[config.mk]
export PLATFORM = asap7
export DESIGN_NAME = instruction_encode
export DESIGN_NICKNAME = d
export VERILOG_FILES = /design/src/rtl/mips_isa_pkg.sv /design/src/rtl/instr_field_pack.sv /design/src/rtl/instruction_encode.sv
export SDC_FILE = /design/constraint.sdc
export NUM_CORES = 1
export LEC_CHECK = 0
export BUFFER_PORTS_ARGS = -buffer_cell BUFx2_ASAP7_75t_R
export CAP_MARGIN = 25
export CORE_ASPECT_RATIO = 0.6
export CORE_MARGIN = 2
export CORE_UTILIZATION = 55
export CORNER = BC
export CTS_BUF_LIST = BUFx16f_ASAP7_75t_R
export CTS_CLUSTER_SIZE = 28
export DETAILED_ROUTE_END_ITERATION = 16
export GPL_ROUTABILITY_DRIVEN = 1
export GPL_TIMING_DRIVEN = 0
export PLACE_DENSITY = 0.78
export SLEW_MARGIN = 20
export SYNTH_ARGS = -nofsm -noshare
export SYNTH_HDL_FRONTEND = slang
export SYNTH_SLANG_ARGS = --single-unit
[constraint.sdc]
# times in ps, capacitances in fF
create_clock -name clk -period 360 [get_ports clk]
set_input_delay 72 -clock clk [delete_from_list [all_inputs] [get_ports clk]]
set_output_delay 72 -clock clk [all_outputs]
set_load 5 [all_outputs]
[src/rtl/mips_isa_pkg.sv]
// MIPS ISA definitions shared by instruction_encode and instruction_decode:
// operation enum, opcode/funct fields, error codes and word-building helpers.
package mips_isa_pkg;

  typedef enum logic [4:0] {
    OP_ADD   = 5'd0,
    OP_ADDU  = 5'd1,
    OP_SUB   = 5'd2,
    OP_AND   = 5'd3,
    OP_OR    = 5'd4,
    OP_SLL   = 5'd5,
    OP_SRL   = 5'd6,
    OP_ADDI  = 5'd7,
    OP_ADDIU = 5'd8,
    OP_ANDI  = 5'd9,
    OP_ORI   = 5'd10,
    OP_LUI   = 5'd11,
    OP_LW    = 5'd12,
    OP_SW    = 5'd13,
    OP_BEQ   = 5'd14,
    OP_BNE   = 5'd15,
    OP_J     = 5'd16,
    OP_JAL   = 5'd17
  } op_e;

  localparam logic [5:0] OPC_RTYPE = 6'h00;
  localparam logic [5:0] OPC_ADDI  = 6'h08;
  localparam logic [5:0] OPC_ADDIU = 6'h09;
  localparam logic [5:0] OPC_ANDI  = 6'h0C;
  localparam logic [5:0] OPC_ORI   = 6'h0D;
  localparam logic [5:0] OPC_LUI   = 6'h0F;
  localparam logic [5:0] OPC_LW    = 6'h23;
  localparam logic [5:0] OPC_SW    = 6'h2B;
  localparam logic [5:0] OPC_BEQ   = 6'h04;
  localparam logic [5:0] OPC_BNE   = 6'h05;
  localparam logic [5:0] OPC_J     = 6'h02;
  localparam logic [5:0] OPC_JAL   = 6'h03;

  localparam logic [5:0] FUNCT_ADD  = 6'h20;
  localparam logic [5:0] FUNCT_ADDU = 6'h21;
  localparam logic [5:0] FUNCT_SUB  = 6'h22;
  localparam logic [5:0] FUNCT_AND  = 6'h24;
  localparam logic [5:0] FUNCT_OR   = 6'h25;
  localparam logic [5:0] FUNCT_SLL  = 6'h00;
  localparam logic [5:0] FUNCT_SRL  = 6'h02;

  localparam logic [1:0] ERR_NONE         = 2'd0;
  localparam logic [1:0] ERR_ILLEGAL_OP   = 2'd1;
  localparam logic [1:0] ERR_BRANCH_RANGE = 2'd2;
  localparam logic [1:0] ERR_JUMP_TARGET  = 2'd3;

  function automatic logic [31:0] enc_r(input logic [4:0] rs, input logic [4:0] rt,
                                        input logic [4:0] rd, input logic [4:0] shamt,
                                        input logic [5:0] funct);
    return {OPC_RTYPE, rs, rt, rd, shamt, funct};
  endfunction

  function automatic logic [31:0] enc_i(input logic [5:0] opc, input logic [4:0] rs,
                                        input logic [4:0] rt, input logic [15:0] imm);
    return {opc, rs, rt, imm};
  endfunction

  function automatic logic [31:0] enc_j(input logic [5:0] opc, input logic [25:0] adr);
    return {opc, adr};
  endfunction

endpackage

[src/rtl/instr_field_pack.sv]
// Combinational field packer: op + fields + pc -> machine word and error flags.
// Range/alignment checks are built only with INSTR_ENC_RANGE_CHECK_EN defined.
module instr_field_pack
  import mips_isa_pkg::*;
(
  input  logic [4:0]  op,
  input  logic [4:0]  rs,
  input  logic [4:0]  rt,
  input  logic [4:0]  rd,
  input  logic [4:0]  shamt,
  input  logic [15:0] imm,
  input  logic [31:0] target,
  input  logic [31:0] pc,
  output logic [31:0] word,
  output logic        illegal,
  output logic        range_err,
  output logic [1:0]  range_code
);

  logic [31:0] pc4;
  logic [31:0] diff;
  logic [31:0] off;
  logic        is_branch;
  logic        is_jump;

  // Branch offsets are relative to the delay-slot address, in words.
  assign pc4  = pc + 32'd4;
  assign diff = target - pc4;
  assign off  = 32'($signed(diff) >>> 2);

  always_comb begin
    // NOTE: defaults first so every path assigns every output (no latches).
    word      = '0;
    illegal   = 1'b0;
    is_branch = 1'b0;
    is_jump   = 1'b0;
    case (op)
      OP_ADD:   word = enc_r(rs, rt, rd, shamt, FUNCT_ADD);
      OP_ADDU:  word = enc_r(rs, rt, rd, shamt, FUNCT_ADDU);
      OP_SUB:   word = enc_r(rs, rt, rd, shamt, FUNCT_SUB);
      OP_AND:   word = enc_r(rs, rt, rd, shamt, FUNCT_AND);
      OP_OR:    word = enc_r(rs, rt, rd, shamt, FUNCT_OR);
      OP_SLL:   word = enc_r(5'd0, rt, rd, shamt, FUNCT_SLL);
      OP_SRL:   word = enc_r(5'd0, rt, rd, shamt, FUNCT_SRL);
      OP_ADDI:  word = enc_i(OPC_ADDI, rs, rt, imm);
      OP_ADDIU: word = enc_i(OPC_ADDIU, rs, rt, imm);
      OP_ANDI:  word = enc_i(OPC_ANDI, rs, rt, imm);
      OP_ORI:   word = enc_i(OPC_ORI, rs, rt, imm);
      OP_LUI:   word = enc_i(OPC_LUI, 5'd0, rt, imm);
      OP_LW:    word = enc_i(OPC_LW, rs, rt, imm);
      OP_SW:    word = enc_i(OPC_SW, rs, rt, imm);
      OP_BEQ: begin
        word      = enc_i(OPC_BEQ, rs, rt, off[15:0]);
        is_branch = 1'b1;
      end
      OP_BNE: begin
        word      = enc_i(OPC_BNE, rs, rt, off[15:0]);
        is_branch = 1'b1;
      end
      OP_J: begin
        word    = enc_j(OPC_J, target[27:2]);
        is_jump = 1'b1;
      end
      OP_JAL: begin
        word    = enc_j(OPC_JAL, target[27:2]);
        is_jump = 1'b1;
      end
      default:  illegal = 1'b1;
    endcase
  end

`ifdef INSTR_ENC_RANGE_CHECK_EN
  logic off_ovf;
  logic misaligned;
  logic region_bad;

  // The word offset fits 16 bits only if bits 31..15 are a pure sign extension.
  assign off_ovf    = !((&off[31:15]) | ~(|off[31:15]));
  assign misaligned = |target[1:0];
  assign region_bad = target[31:28] != pc4[31:28];

  always_comb begin
    range_err  = 1'b0;
    range_code = ERR_NONE;
    if (is_branch && (off_ovf || misaligned)) begin
      range_err  = 1'b1;
      range_code = ERR_BRANCH_RANGE;
    end else if (is_jump && (region_bad || misaligned)) begin
      range_err  = 1'b1;
      range_code = ERR_JUMP_TARGET;
    end
  end
`else
  logic unused_range;

  assign range_err    = 1'b0;
  assign range_code   = ERR_NONE;
  assign unused_range = ^{off[31:16], is_branch, is_jump};
`endif

endmodule

[src/rtl/instruction_encode.sv]
// Streaming MIPS instruction encoder: owns pc, word count, output register and
// handshake. INSTR_ENC_RANGE_CHECK_EN enables branch/jump target checking.
module instruction_encode
  import mips_isa_pkg::*;
#(
  parameter logic [31:0] BASE_ADDR = 32'h0000_0000,
  parameter int          DEPTH     = 256
) (
  input  logic                         clk,
  input  logic                         rst,
  input  logic                         start,
  input  logic                         in_valid,
  output logic                         in_ready,
  input  logic [4:0]                   in_op,
  input  logic [4:0]                   in_rs,
  input  logic [4:0]                   in_rt,
  input  logic [4:0]                   in_rd,
  input  logic [4:0]                   in_shamt,
  input  logic [15:0]                  in_imm,
  input  logic [31:0]                  in_target,
  output logic                         out_valid,
  input  logic                         out_ready,
  output logic [31:0]                  out_word,
  output logic [31:0]                  out_addr,
  output logic [$clog2(DEPTH+1)-1:0]   count,
  output logic                         full,
  output logic                         err,
  output logic [1:0]                   err_code
);

  localparam int CW = $clog2(DEPTH+1);

  logic          out_valid_q, out_valid_d;
  logic [31:0]   out_word_q,  out_word_d;
  logic [31:0]   out_addr_q,  out_addr_d;
  logic [31:0]   pc_q,        pc_d;
  logic [CW-1:0] count_q,     count_d;
  logic          err_q,       err_d;
  logic [1:0]    err_code_q,  err_code_d;

  logic [31:0] pack_word;
  logic        pack_illegal;
  logic        pack_range_err;
  logic [1:0]  pack_range_code;
  logic        accept;

  instr_field_pack u_pack (
    .op         (in_op),
    .rs         (in_rs),
    .rt         (in_rt),
    .rd         (in_rd),
    .shamt      (in_shamt),
    .imm        (in_imm),
    .target     (in_target),
    .pc         (pc_q),
    .word       (pack_word),
    .illegal    (pack_illegal),
    .range_err  (pack_range_err),
    .range_code (pack_range_code)
  );

  assign full     = (count_q == CW'(DEPTH));
  assign in_ready = !rst && !start && !full && (!out_valid_q || out_ready);
  assign accept   = in_valid && in_ready;

  always_comb begin
    out_valid_d = out_valid_q;
    out_word_d  = out_word_q;
    out_addr_d  = out_addr_q;
    pc_d        = pc_q;
    count_d     = count_q;
    err_d       = err_q;
    err_code_d  = err_code_q;

    if (out_valid_q && out_ready) out_valid_d = 1'b0;

    // Rejected instructions are still consumed; only the first error code sticks.
    if (accept) begin
      if (pack_illegal) begin
        err_d = 1'b1;
        if (err_code_q == ERR_NONE) err_code_d = ERR_ILLEGAL_OP;
      end else if (pack_range_err) begin
        err_d = 1'b1;
        if (err_code_q == ERR_NONE) err_code_d = pack_range_code;
      end else begin
        out_valid_d = 1'b1;
        out_word_d  = pack_word;
        out_addr_d  = pc_q;
        pc_d        = pc_q + 32'd4;
        count_d     = count_q + CW'(1);
      end
    end

    if (start) begin
      out_valid_d = 1'b0;
      out_word_d  = '0;
      out_addr_d  = '0;
      pc_d        = BASE_ADDR;
      count_d     = '0;
      err_d       = 1'b0;
      err_code_d  = ERR_NONE;
    end
  end

  always_ff @(posedge clk) begin
    if (rst) begin
      out_valid_q <= 1'b0;
      out_word_q  <= '0;
      out_addr_q  <= '0;
      pc_q        <= BASE_ADDR;
      count_q     <= '0;
      err_q       <= 1'b0;
      err_code_q  <= ERR_NONE;
    end else begin
      // NOTE: non-blocking assignments so every flop samples pre-edge values.
      out_valid_q <= out_valid_d;
      out_word_q  <= out_word_d;
      out_addr_q  <= out_addr_d;
      pc_q        <= pc_d;
      count_q     <= count_d;
      err_q       <= err_d;
      err_code_q  <= err_code_d;
    end
  end

  assign out_valid = out_valid_q;
  assign out_word  = out_word_q;
  assign out_addr  = out_addr_q;
  assign count     = count_q;
  assign err       = err_q;
  assign err_code  = err_code_q;

endmodule

Word level (Yosys, flattened, before mapping) --
Cells that the tools add are included.
Word-level totals: register bits 109, output and inout port bits 79, word-level logic and storage cells 53
Operators by class: add/subtract/negate cells 3, eq/ne operators 18, multiplexer cells 7, bitwise logic cells 1, reductions and logical operators 17
Operators with widths (count):
- 32-bit case mux with 18 select lines | 1
- 5-bit by 4-bit == test with 1-bit output (second input constant) | 8
- 32-bit by 3-bit adder with 32-bit output (second input constant) | 1
- 5-bit by 3-bit == test with 1-bit output (second input constant) | 4
- 18-bit OR reduction | 1
- 18-bit subtractor | 1
- 5-bit by 2-bit == test with 1-bit output (second input constant) | 2
- 5-bit == test (second input constant) | 2
- 9-bit by 1-bit adder with 9-bit output (second input constant) | 1
- 9-bit == test (second input constant) | 1
- 5-bit by 1-bit == test with 1-bit output (second input constant) | 1
- 1-bit logical AND | 5
- 5-bit zero test | 1
- 1-bit zero test | 4
- 1-bit two-way mux | 4
- 2-bit two-way mux | 2
- 2-bit AND reduction | 2
- 3-bit AND reduction | 1
- 2-bit zero test | 1
- 2-bit OR reduction | 1
- 1-bit logical OR | 1
- 1-bit NOT | 1

Depth between registers and ports, before layout --
Gate-level depths: netlist of run 1.
word-level depth 6, gate-level depth with buffers 12, depth with buffers taken out 11

By module --
From an unflattened synthesis of run 1, not the netlist that was laid out.
Second synthesis, totals: cell total of the unflattened synthesis 892, area total of the unflattened synthesis 106.959 µm²
By module, submodules not included:
- instruction_encode | instances 1, cells each 527, area each 66.631 µm²
- instr_field_pack | instances 1, cells each 365, area each 40.328 µm²

Worst setup path after synthesis of run 1 --
No wires, ideal clock.
path type input-to-reg, start input in_op[2], end register pc_q[31], library setup time 15.0 ps, arrival 305.7 ps, data required time 345.0 ps, path slack 39.3 ps, stages on the path 9, buffers on the path 1, cells stage by stage BUFx2 > OR3x1 > AO21x1 > OR3x1 > OR5x1 > OR5x1 > OR5x1 > XNOR2x1 > AND2x2
On the way: cells in the longest elaborated chain, start to end 3, elaborated cells between the ends (all ways) 20, classes of those cells eq/ne: 17; reduce/logical: 3
Ends and longest elaborated chain:
- start, declared | line instruction_encode.sv:14 | input logic [4:0] in_op,
- 5-bit by 1-bit == test with 1-bit output (tied with other cells) | line instr_field_pack.sv:37 | case (op)
- 18-bit OR reduction (no line) (*)
- 2-bit AND reduction (no line) (*)
- end signal, assigned | line instruction_encode.sv:119 | pc_q <= pc_d;
- end, declared | line instruction_encode.sv:36 | logic [31:0] pc_q, pc_d;
Every way passes the cells marked *; elsewhere a longest branch is shown, timed or not. A chain may end at the register's enable or synchronous reset.

Worst setup path in the final report of run 1 --
start register pc_q[2], end register out_word_q[15], in the netlist out_word[15]
On the way: cells in the longest elaborated chain, start to end 3
Ends and longest elaborated chain:
- 32-bit by 3-bit adder with 32-bit output
- 18-bit subtractor | line instr_field_pack.sv:28 | assign diff = target - pc4;
- 32-bit case mux with 18 select lines | line instr_field_pack.sv:37
- end signal, assigned | line instruction_encode.sv:117 | out_word_q <= out_word_d;
- end, declared | line instruction_encode.sv:34 | logic [31:0] out_word_q, out_word_d;
Every way passes these cells.

==> impl_metrics.tcl, run 1 <==
set metrics [dict create \
    outcome "completed" \
    avgViaCountPerCell 7.92 \
    synthXorXnorAreaFrac 0.0776 \
    cts_resized 0 \
    ys_seq_area_frac 0.307 \
    relSlewSlack 0.816 \
    peakVddDrop_mv 4.33 \
    post_cts.repair.setup_buffers 0 \
    avgRoutedWirePerCell_microns 2.60 \
    cts_hold_buf 0 \
    syn-instance-count 783 \
    htreeDepth 3 \
    synth_compound_area_frac 0.249 \
    via_count 8046 \
    routed_wl_microns 2650 \
    crit_fanout 10 \
    clkLatencyLatePin_ps 41 \
    first_global_vias 6830 \
    ys_ff_latch 103 \
    first_iter_violations 245 \
    coreArea_sq_um 171 \
    cts.clk_slew.worst_paths_ps 10 \
    required_ps 389 \
    power_density_nw_per_um2 9110 \
    gr-total-overflow 0 \
    drv_cap 0 \
    place.gp.congestion 0.614 \
    path_class "reg -> reg" \
    synth_area_sq_um 97.7 \
    diodes 0 \
    drtPass1Iterations 4 \
    synthAdderAreaFrac 0.00880 \
    fillCellCount 934 \
    grt_first_pass_wirelength_microns 3890 \
    yosysWarningCount 1 \
    fin_cells 1016 \
    hold-path-cell-count 1 \
    clk_path_buf_depth 2 \
    synth.distinct_cells 47 \
    fin_crit_ps 349 \
    start_kind "flip-flop" \
    drc_errors 0 \
    worstHoldPathType "reg -> reg" \
    clock_sinks 103 \
    drt.antenna.violating_nets 0 \
    finalMaxSlewViolations 0 \
    drive_gt1_frac 0.454 \
    grt_max_degree 18 \
    cts_tree "built" \
    area_delta_synth_final_pct 17.0 \
    dpl.hpwl_microns 2070 \
    setup_viol 0 \
    io_buffers 140 \
    grt_usage 0.101 \
    setup_tns_ps 0 \
    synth_area_per_cell_sq_um 0.125 \
    max_freq_mhz 2870 \
    synthFlopType "DFFHQNx1" \
    die_x_microns 21.2 \
    die_y_microns 14.3 \
    nets 1016 \
    synthSimpleGateAreaFrac 0.256 \
    fin_worst_hold_slack_ps 36.9 \
    tightest_slew_ps 58.7 \
    grt_setup_unrepaired "false" \
    cellLeakagePower_uw 0.0788 \
    fin_area_sq_um 114 \
    synth_comb_area_leader "simple AND/OR/NAND/NOR gates" \
    hold_viol_final 0 \
    dp_cells 1000 \
    ioPinCount 157 \
    crit_arrival_ps 378 \
    regToRegSetupSlack_ps 11 \
    fin_crit_sh 0.969 \
    final_cell_mix "BUFx2, INVx1, DFFHQNx1" \
    skew_ps 4.66 \
    cts_root_buffer "BUFx16f" \
    numCtsBuffers 9 \
    async_flop_share 0 \
    ff2ff_path_depth 12 \
    dieArea_sq_um 304 \
    dpl-instance-area_sq_um 110 \
    floorplan.initialDensity 0.571 \
    final_common_cell "BUFx2" \
    cp-end-kind "flip-flop" \
    rows 37 \
]
==> metal layers <==
layer | share of wire | track usage | vias to the layer above | routed length, microns
M2 | 0.41 | 0.258 | 4181 | 1080
M6 | 0 | 0 | 0 | 0
M4 | 0.16 | 0.0481 | 125 | 414
M7 | 0 | 0 | - | 0
M5 | 0.051 | 0.0347 | 0 | 136
M1 | - | - | 3032 | -
M3 | 0.39 | 0.159 | 708 | 1020
==> power breakdown <==
part	switching, uW	internal, uW	total [uW]
Sequential	2.56	440	442
Clock	184	261	445
Combinational	84.0	69.5	154
==> logic make-up after synthesis <==
logic type                 after synthesis
buffers and inverters                  172
xor gates and xnor gates                47
other                                    1
adders and majority gates                6
and+or+nand+nor                        261
DFF                                    103
AOI/OAI and AO/OA                      193
==> through the flow <==
step                power (uW)   util  setup WS, ps
floorplan                  567      -          39.3
detailed placement         607  0.644          13.1
global route              1060  0.668          4.72
global placement           606  0.644          15.2
finish                    1040  0.668          11.2
CTS                       1040  0.668          13.2
==> flip-flops by register name (all words and copies together), names as in the netlist <==
register and flops:
pc_q 30, out_addr 30, count 9, out_word 31, err_code 1, err 1
out_valid 1
==> synth_stat cells (17+ instances only) <==
| cell | count | area share |
|---|---|---|
| INVx1 | 111 | 0.050 |
| AO21x1 | 25 | 0.022 |
| OAI21x1 | 18 | 0.021 |
| AND2x2 | 32 | 0.029 |
| AND3x1 | 41 | 0.037 |
| AO221x1 | 18 | 0.027 |
| OR2x2 | 17 | 0.015 |
| XNOR2x2 | 39 | 0.064 |
| OA21x2 | 20 | 0.021 |
| OR3x1 | 32 | 0.029 |
| OA211x2 | 65 | 0.078 |
| BUFx2 | 50 | 0.037 |
| NAND2x1 | 70 | 0.063 |
| DFFHQNx1 | 103 | 0.31 |
==> critical path, cell delays in order (launching register included) <==
cell and delay (ps):
DFFHQNx1 37, BUFx3 23, INVx1 23, NOR2x1 20, FAx1 35, OR2x2 31, OA21x2 18, AND5x1 34
OR3x1 22, AO31x2 23, AND5x1 37, OA21x2 20, OR3x1 11
==> area by class of cell <==
type                    instances  area, sq um  area share
plain buffers                  61         4.99      0.0436
clock buffers                  10         3.21      0.0281
clock inverters                 6        0.889     0.00778
inverters                     111         4.86      0.0425
multi-input cells             507         57.8       0.506
flip-flops and latches        103         30.0       0.263
well taps                      74         2.16      0.0189
tie cells                       4        0.175     0.00153
repair buffers                140         10.2      0.0893
==> final timing paths <==
path / from / endpoint
hold reg to reg: err_code[0] / err_code[0]
setup / recovery: pc_q[2] / out_word[15]
setup reg to reg: pc_q[2] / out_word[15]
hold / removal: err_code[0] / err_code[0]
Note: power is estimated with default switching activity, not from simulation.
==> run 2, diff against run 1 <==
- MAX_ROUTING_LAYER: default -> M5
- RECOVER_POWER: default -> 25
==> run 2 against run 1 <==
Against the previous run:
- combinational power hardly changed
- die area stayed put
- design area stayed put
- clock-buffer cell count stayed put
- sequential power hardly changed
- maximum frequency is 0.22% lower
- critical path type unchanged
- largest cell class unchanged
- largest power group unchanged
==> impl_metrics.tcl, run 2 (synthesized netlist as in run 1, its figures left out) <==
set metrics [dict create \
    outcome "completed" \
    cts_tree "built" \
    drtPass1Iterations 4 \
    skew_ps 5.62 \
    crit_arrival_ps 379 \
    coreArea_sq_um 171 \
    nets 1016 \
    cts.clk_slew.worst_paths_ps 10 \
    grt_setup_unrepaired "false" \
    holdCritStartpoint "err_code[0]" \
    io_buffers 140 \
    tightest_slew_ps 58.0 \
    area_delta_synth_final_pct 17.0 \
    clock_sinks 103 \
    fillCellCount 934 \
    clkPwrFrac 0.428 \
    clkLatencyLatePin_ps 42 \
    numCtsBuffers 9 \
    max_freq_mhz 2860 \
    drive_gt1_frac 0.454 \
    post_cts.repair.setup_buffers 0 \
    cts_hold_buf 0 \
    ff2ff_path_depth 12 \
    place.gp.congestion 0.704 \
    floorplan.initialDensity 0.571 \
    worstHoldPathType "reg -> reg" \
    reg2reg_to "out_word[15]" \
    dieArea_sq_um 304 \
    power_density_nw_per_um2 9110 \
    wirelength_m2_microns 1090 \
    power_uw 1040 \
    comb_power_share 0.148 \
    internal_power_uw 771 \
    fin_crit_sh 0.971 \
    first_iter_violations 275 \
    ioPinCount 157 \
    hold_viol_final 0 \
    dpl.hpwl_microns 2070 \
    die_y_microns 14.3 \
    required_ps 389 \
    start_kind "flip-flop" \
    htreeDepth 3 \
    drt.antenna.violating_nets 0 \
    worstReg2RegStart "pc_q[2]" \
    grt_usage 0.132 \
    diodes 0 \
    setup_tns_ps 0 \
    cts_resized 0 \
    final_common_cell "BUFx2" \
    path_class "reg -> reg" \
    finalMaxSlewViolations 0 \
    cts_root_buffer "BUFx16f" \
    wl_m4_microns 402 \
    setup_viol 0 \
    final_cell_mix "BUFx2, INVx1, DFFHQNx1" \
    clk_path_buf_depth 2 \
    avgRoutedWirePerCell_microns 2.60 \
    first_global_vias 6803 \
    relSlewSlack 0.819 \
    drc_errors 0 \
    grt_max_degree 18 \
    setup.worst_path.end "out_word[15]" \
    via_count 8106 \
    grt_first_pass_wirelength_microns 3900 \
    largest_reg_flops 31 \
    pwr-share-seq 0.425 \
    power_switching_uw 271 \
    regToRegSetupSlack_ps 10 \
    fin_crit_ps 350 \
    drv_cap 0 \
    routed_wl_microns 2640 \
    wl_m3_microns 997 \
    swShare 0.260 \
    rows 37 \
    critPathLaunch "pc_q[2]" \
    cellLeakagePower_uw 0.0788 \
    peakVddDrop_mv 4.33 \
    gr-total-overflow 0 \
    crit_fanout 10 \
    cp-end-kind "flip-flop" \
    die_x_microns 21.2 \
    avgViaCountPerCell 7.98 \
]
-- run 2: cell counts in the layout (fill, tap and decap cells not counted) --
Identical to the previous run, type by type.
-- run 2: final cells by class --
type | count | area (sq um) | area share
Buffer | 61 | 4.99 | 0.0436
Clock inverter | 6 | 0.889 | 0.00778
Multi-Input combinational cell | 507 | 57.8 | 0.506
Inverter | 111 | 4.86 | 0.0425
Sequential cell | 103 | 30.0 | 0.263
Clock buffer | 10 | 3.21 | 0.0281
Timing Repair Buffer | 140 | 10.2 | 0.0893
Tie cell | 4 | 0.175 | 0.00153
Tap cell | 74 | 2.16 | 0.0189
-- run 2: stage by stage --
step / setup WS (ps) / instance area [sq um] / utilization / hold slack (ps) / std cells
floorplan: 39.3 / 97.8 / - / 35.3 / 786
global placement: 15.1 / 110 / 0.644 / 36.2 / 1000
detailed placement: 13.0 / 110 / 0.644 / 36.4 / 1000
CTS: 13.1 / 114 / 0.668 / 36.7 / 1016
global route: 5.07 / 114 / 0.668 / 36.9 / 1016
finish: 10.4 / 114 / 0.668 / 36.9 / 1016
-- run 2: per-layer routing --
| metal | global-route usage | vias up | part of all wire |
|---|---|---|---|
| M5 | 0.0401 | 0 | 0.059 |
| M1 | - | 3032 | - |
| M7 | - | - | 0 |
| M4 | 0.0505 | 120 | 0.15 |
| M2 | 0.256 | 4246 | 0.41 |
| M6 | - | 0 | 0 |
| M3 | 0.156 | 708 | 0.38 |
-- run 2: power groups by stage --
stage,clock network [uW],logic [uW],registers [uW]
global route,461,159,442
global placement,0,151,455
floorplan,0,112,455
CTS,448,152,443
finish,445,154,443
detailed placement,0,152,455
-- run 2: worst min path at each step --
stage	to	slack (ps)	cells after the start
2_1_floorplan	err	35	1
3_3_place_gp	err	36	1
3_5_place_dp	err_code[0]	36	1
4_1_cts	err_code[0]	37	1
5_1_grt	err_code[0]	37	1
6_report	err_code[0]	37	1
-- run 2: critical path, cell delays in order, from the launching register on --
cell and delay [ps]:
DFFHQNx1 38, BUFx3 23, INVx1 23, NOR2x1 20
FAx1 35, OR2x2 31, OA21x2 18, AND5x1 34
OR3x1 22, AO31x2 23, AND5x1 37, OA21x2 20
OR3x1 11
==> run 3, diff against run 2 <==
- PLACE_DENSITY: 0.78 -> 0.77
- RECOVER_POWER: 25 -> 100
- SYNTH_HIERARCHICAL: default -> 1
- SYNTH_MINIMUM_KEEP_SIZE: default -> 0
==> run 3 against run 2 <==
Against the previous run:
- non-clock buffer count is 8 higher
- clock-buffer cell count is 1 lower
- synthesized cell count is 14% higher
- clock power hardly changed
- setup slack better by 4.4 ps
- maximum frequency is 1.3% higher
- sequential share of layout area is 1.6 points lower
- cell count is 12% higher
- worst hold slack worse by 0.36 ps
- clock skew is 0.22 ps higher
- combinational power is 11% higher
- first-iteration DRC count is 6.2% higher
- critical endpoint is now pc_q[30]
- largest cell class unchanged
==> impl_metrics.tcl, run 3 <==
set metrics [dict create \
    swShare 0.274 \
    drc_errors 0 \
    drt.antenna.violating_nets 0 \
    fin_crit_ps 345 \
    max_freq_mhz 2900 \
    routed_wl_microns 2800 \
    cp-end-kind "flip-flop" \
    holdCritStartpoint "err" \
    die_y_microns 14.8 \
    required_ps 385 \
    outcome "completed" \
    setup_viol 0 \
    coreArea_sq_um 189 \
    synth_area_sq_um 107 \
    diodes 0 \
    internal_power_uw 771 \
    clk_path_buf_depth 2 \
    dp_cells 1124 \
    fin_crit_sh 0.959 \
    via_count 9053 \
    cts_tree "built" \
    nets 1134 \
    syn-instance-count 892 \
    path_class "in -> reg" \
    pwr-share-seq 0.419 \
    tightest_slew_ps 65.4 \
    hold_viol_final 0 \
    dpl.hpwl_microns 2260 \
    drtPass1Iterations 4 \
    final_common_cell "BUFx2" \
    worstReg2RegStart "pc_q[6]" \
    grt_usage 0.133 \
    ioPinCount 157 \
    dpl-instance-area_sq_um 120 \
    dieArea_sq_um 326 \
    cts_hold_buf 0 \
    ys_seq_area_frac 0.286 \
    drv_cap 0 \
    gr-total-overflow 0 \
    min_delay_worst_endpoint "err" \
    clkPwrFrac 0.420 \
    place.gp.congestion 0.663 \
    start_kind "input port" \
    rows 39 \
    clock_sinks 105 \
    synth_area_per_cell_sq_um 0.120 \
    avgViaCountPerCell 7.95 \
    comb_power_share 0.161 \
    grt_max_degree 20 \
    relSlewSlack 0.796 \
    synth_top_area_frac 0.286 \
    regToRegSetupSlack_ps 34 \
    crit_arrival_ps 370 \
    reg2reg_to "out_word[12]" \
    synthTopCellsByCount "INVx1, DFFHQNx1, OR3x1" \
    worstHoldPathType "reg -> reg" \
    synthTopCellsByArea "DFFHQNx1, OA211x2, OR3x1" \
    peakVddDrop_mv 4.98 \
    fin_area_sq_um 124 \
    hold-path-cell-count 1 \
    grt_first_pass_wirelength_microns 4200 \
    largest_reg_flops 32 \
    numCtsBuffers 9 \
    first_global_vias 7719 \
    cellLeakagePower_uw 0.0832 \
    synth_top_area_cell "DFFHQNx1" \
    setup_tns_ps 0 \
    io_buffers 143 \
    final_cell_mix "BUFx2, INVx1, DFFHQNx1" \
    power_density_nw_per_um2 8580 \
    power_switching_uw 291 \
    ys_ff_latch 105 \
    synthFlopType "DFFHQNx1" \
    area_delta_synth_final_pct 15.9 \
    setup_slack_ps 14.8 \
    synth_most_common_cell "INVx1" \
    dpl_worst_slack_ps -35.3 \
    htreeDepth 3 \
    die_x_microns 22.0 \
    first_iter_violations 292 \
    async_flop_share 0 \
    fin_worst_hold_slack_ps 36.5 \
    cts.clk_slew.worst_paths_ps 11 \
    floorplan.initialDensity 0.567 \
    grt_setup_unrepaired "false" \
    clkLatencyLatePin_ps 41 \
    ff2ff_path_depth 10 \
    drive_gt1_frac 0.418 \
    fin_cells 1139 \
    skew_ps 5.84 \
    finalMaxSlewViolations 0 \
    avgRoutedWirePerCell_microns 2.45 \
    yosysWarningCount 33 \
    crit_fanout 13 \
    synth.distinct_cells 45 \
    cts_root_buffer "BUFx16f" \
]
[run 3: cell types whose count changed after synthesis, sizes merged, moves of 9 or more]
cell,change
OA211,+10
AO221,-14
OR3,+73
INV,+38
XOR2,+9
AO21,+13
AOI21,+20
NAND2,-42
[run 3: power groups by stage]
stage / Combinational (uW) / Sequential [uW] / Clock, uW
after CTS: 170 / 446 / 447
after global routing: 178 / 445 / 460
final: 171 / 445 / 447
after floorplan: 131 / 459 / 0
after detailed placement: 170 / 459 / 0
after global placement: 169 / 459 / 0
[run 3: worst max-delay path: stages]
cell	delay, ps
BUFx2	20
INVx2	19
AND3x1	28
AND2x2	36
NOR2x2	18
OR2x2	20
OR4x1	32
OR5x1	30
BUFx2	21
BUFx2	30
OR3x1	26
AOI21x1	9
[run 3: cells by family (layout without fill, tap and decap cells)]
logic type	Yosys count	count (layout)	share of synthesized area
AOI/OAI and AO/OA	250	250	0.290
xor gates and xnor gates	50	50	0.0759
buffers and inverters	216	374	0.112
DFF	105	105	0.286
other	2	13	0.000818
and+or+nand+nor	269	269	0.235
[run 3: worst max path at each step]
stage	end	slack, ps	cells after the start	startpoint
after floorplan	pc_q[4]	3	13	in_op[1]
after global placement	out_addr[3]	-33	13	in_op[1]
after detailed placement	out_addr[3]	-35	13	in_op[1]
after CTS	out_addr[3]	8	13	in_op[1]
after global routing	pc_q[7]	6	12	in_op[1]
final	pc_q[30]	15	12	in_op[1]
[run 3: stage by stage]
stage,util,power [uW]
floorplan,-,591
global placement,0.637,628
detailed placement,0.637,629
CTS,0.658,1060
global route,0.656,1080
finish,0.656,1060
[run 3: final cells by class]
| class | count | area [sq um] |
|---|---|---|
| Buffer | 66 | 5.13 |
| Clock buffer | 9 | 2.89 |
| Clock inverter | 7 | 1.18 |
| Fill cell | 1083 | 64.9 |
| Inverter | 149 | 6.55 |
| Multi-Input combinational cell | 569 | 64.3 |
| Sequential cell | 105 | 30.6 |
| Tap cell | 78 | 2.27 |
| Tie cell | 13 | 0.569 |
| Timing Repair Buffer | 143 | 10.4 |
[run 3: repair_timing]
| action | 4_1_cts | 5_1_grt |
|---|---|---|
| setup endpoints to repair | 0 | 25 |
| resized for setup | 0 | 0 |
| setup buffers | 0 | 0 |
[run 3: metal layers]
metal  part of all wire  wire, microns  global-route usage
M3                 0.38           1070               0.163
M4                 0.18            497              0.0556
M7                    0              0                   -
M6                    0              0                   -
M2                 0.40           1120               0.260
M5                0.039            109              0.0220
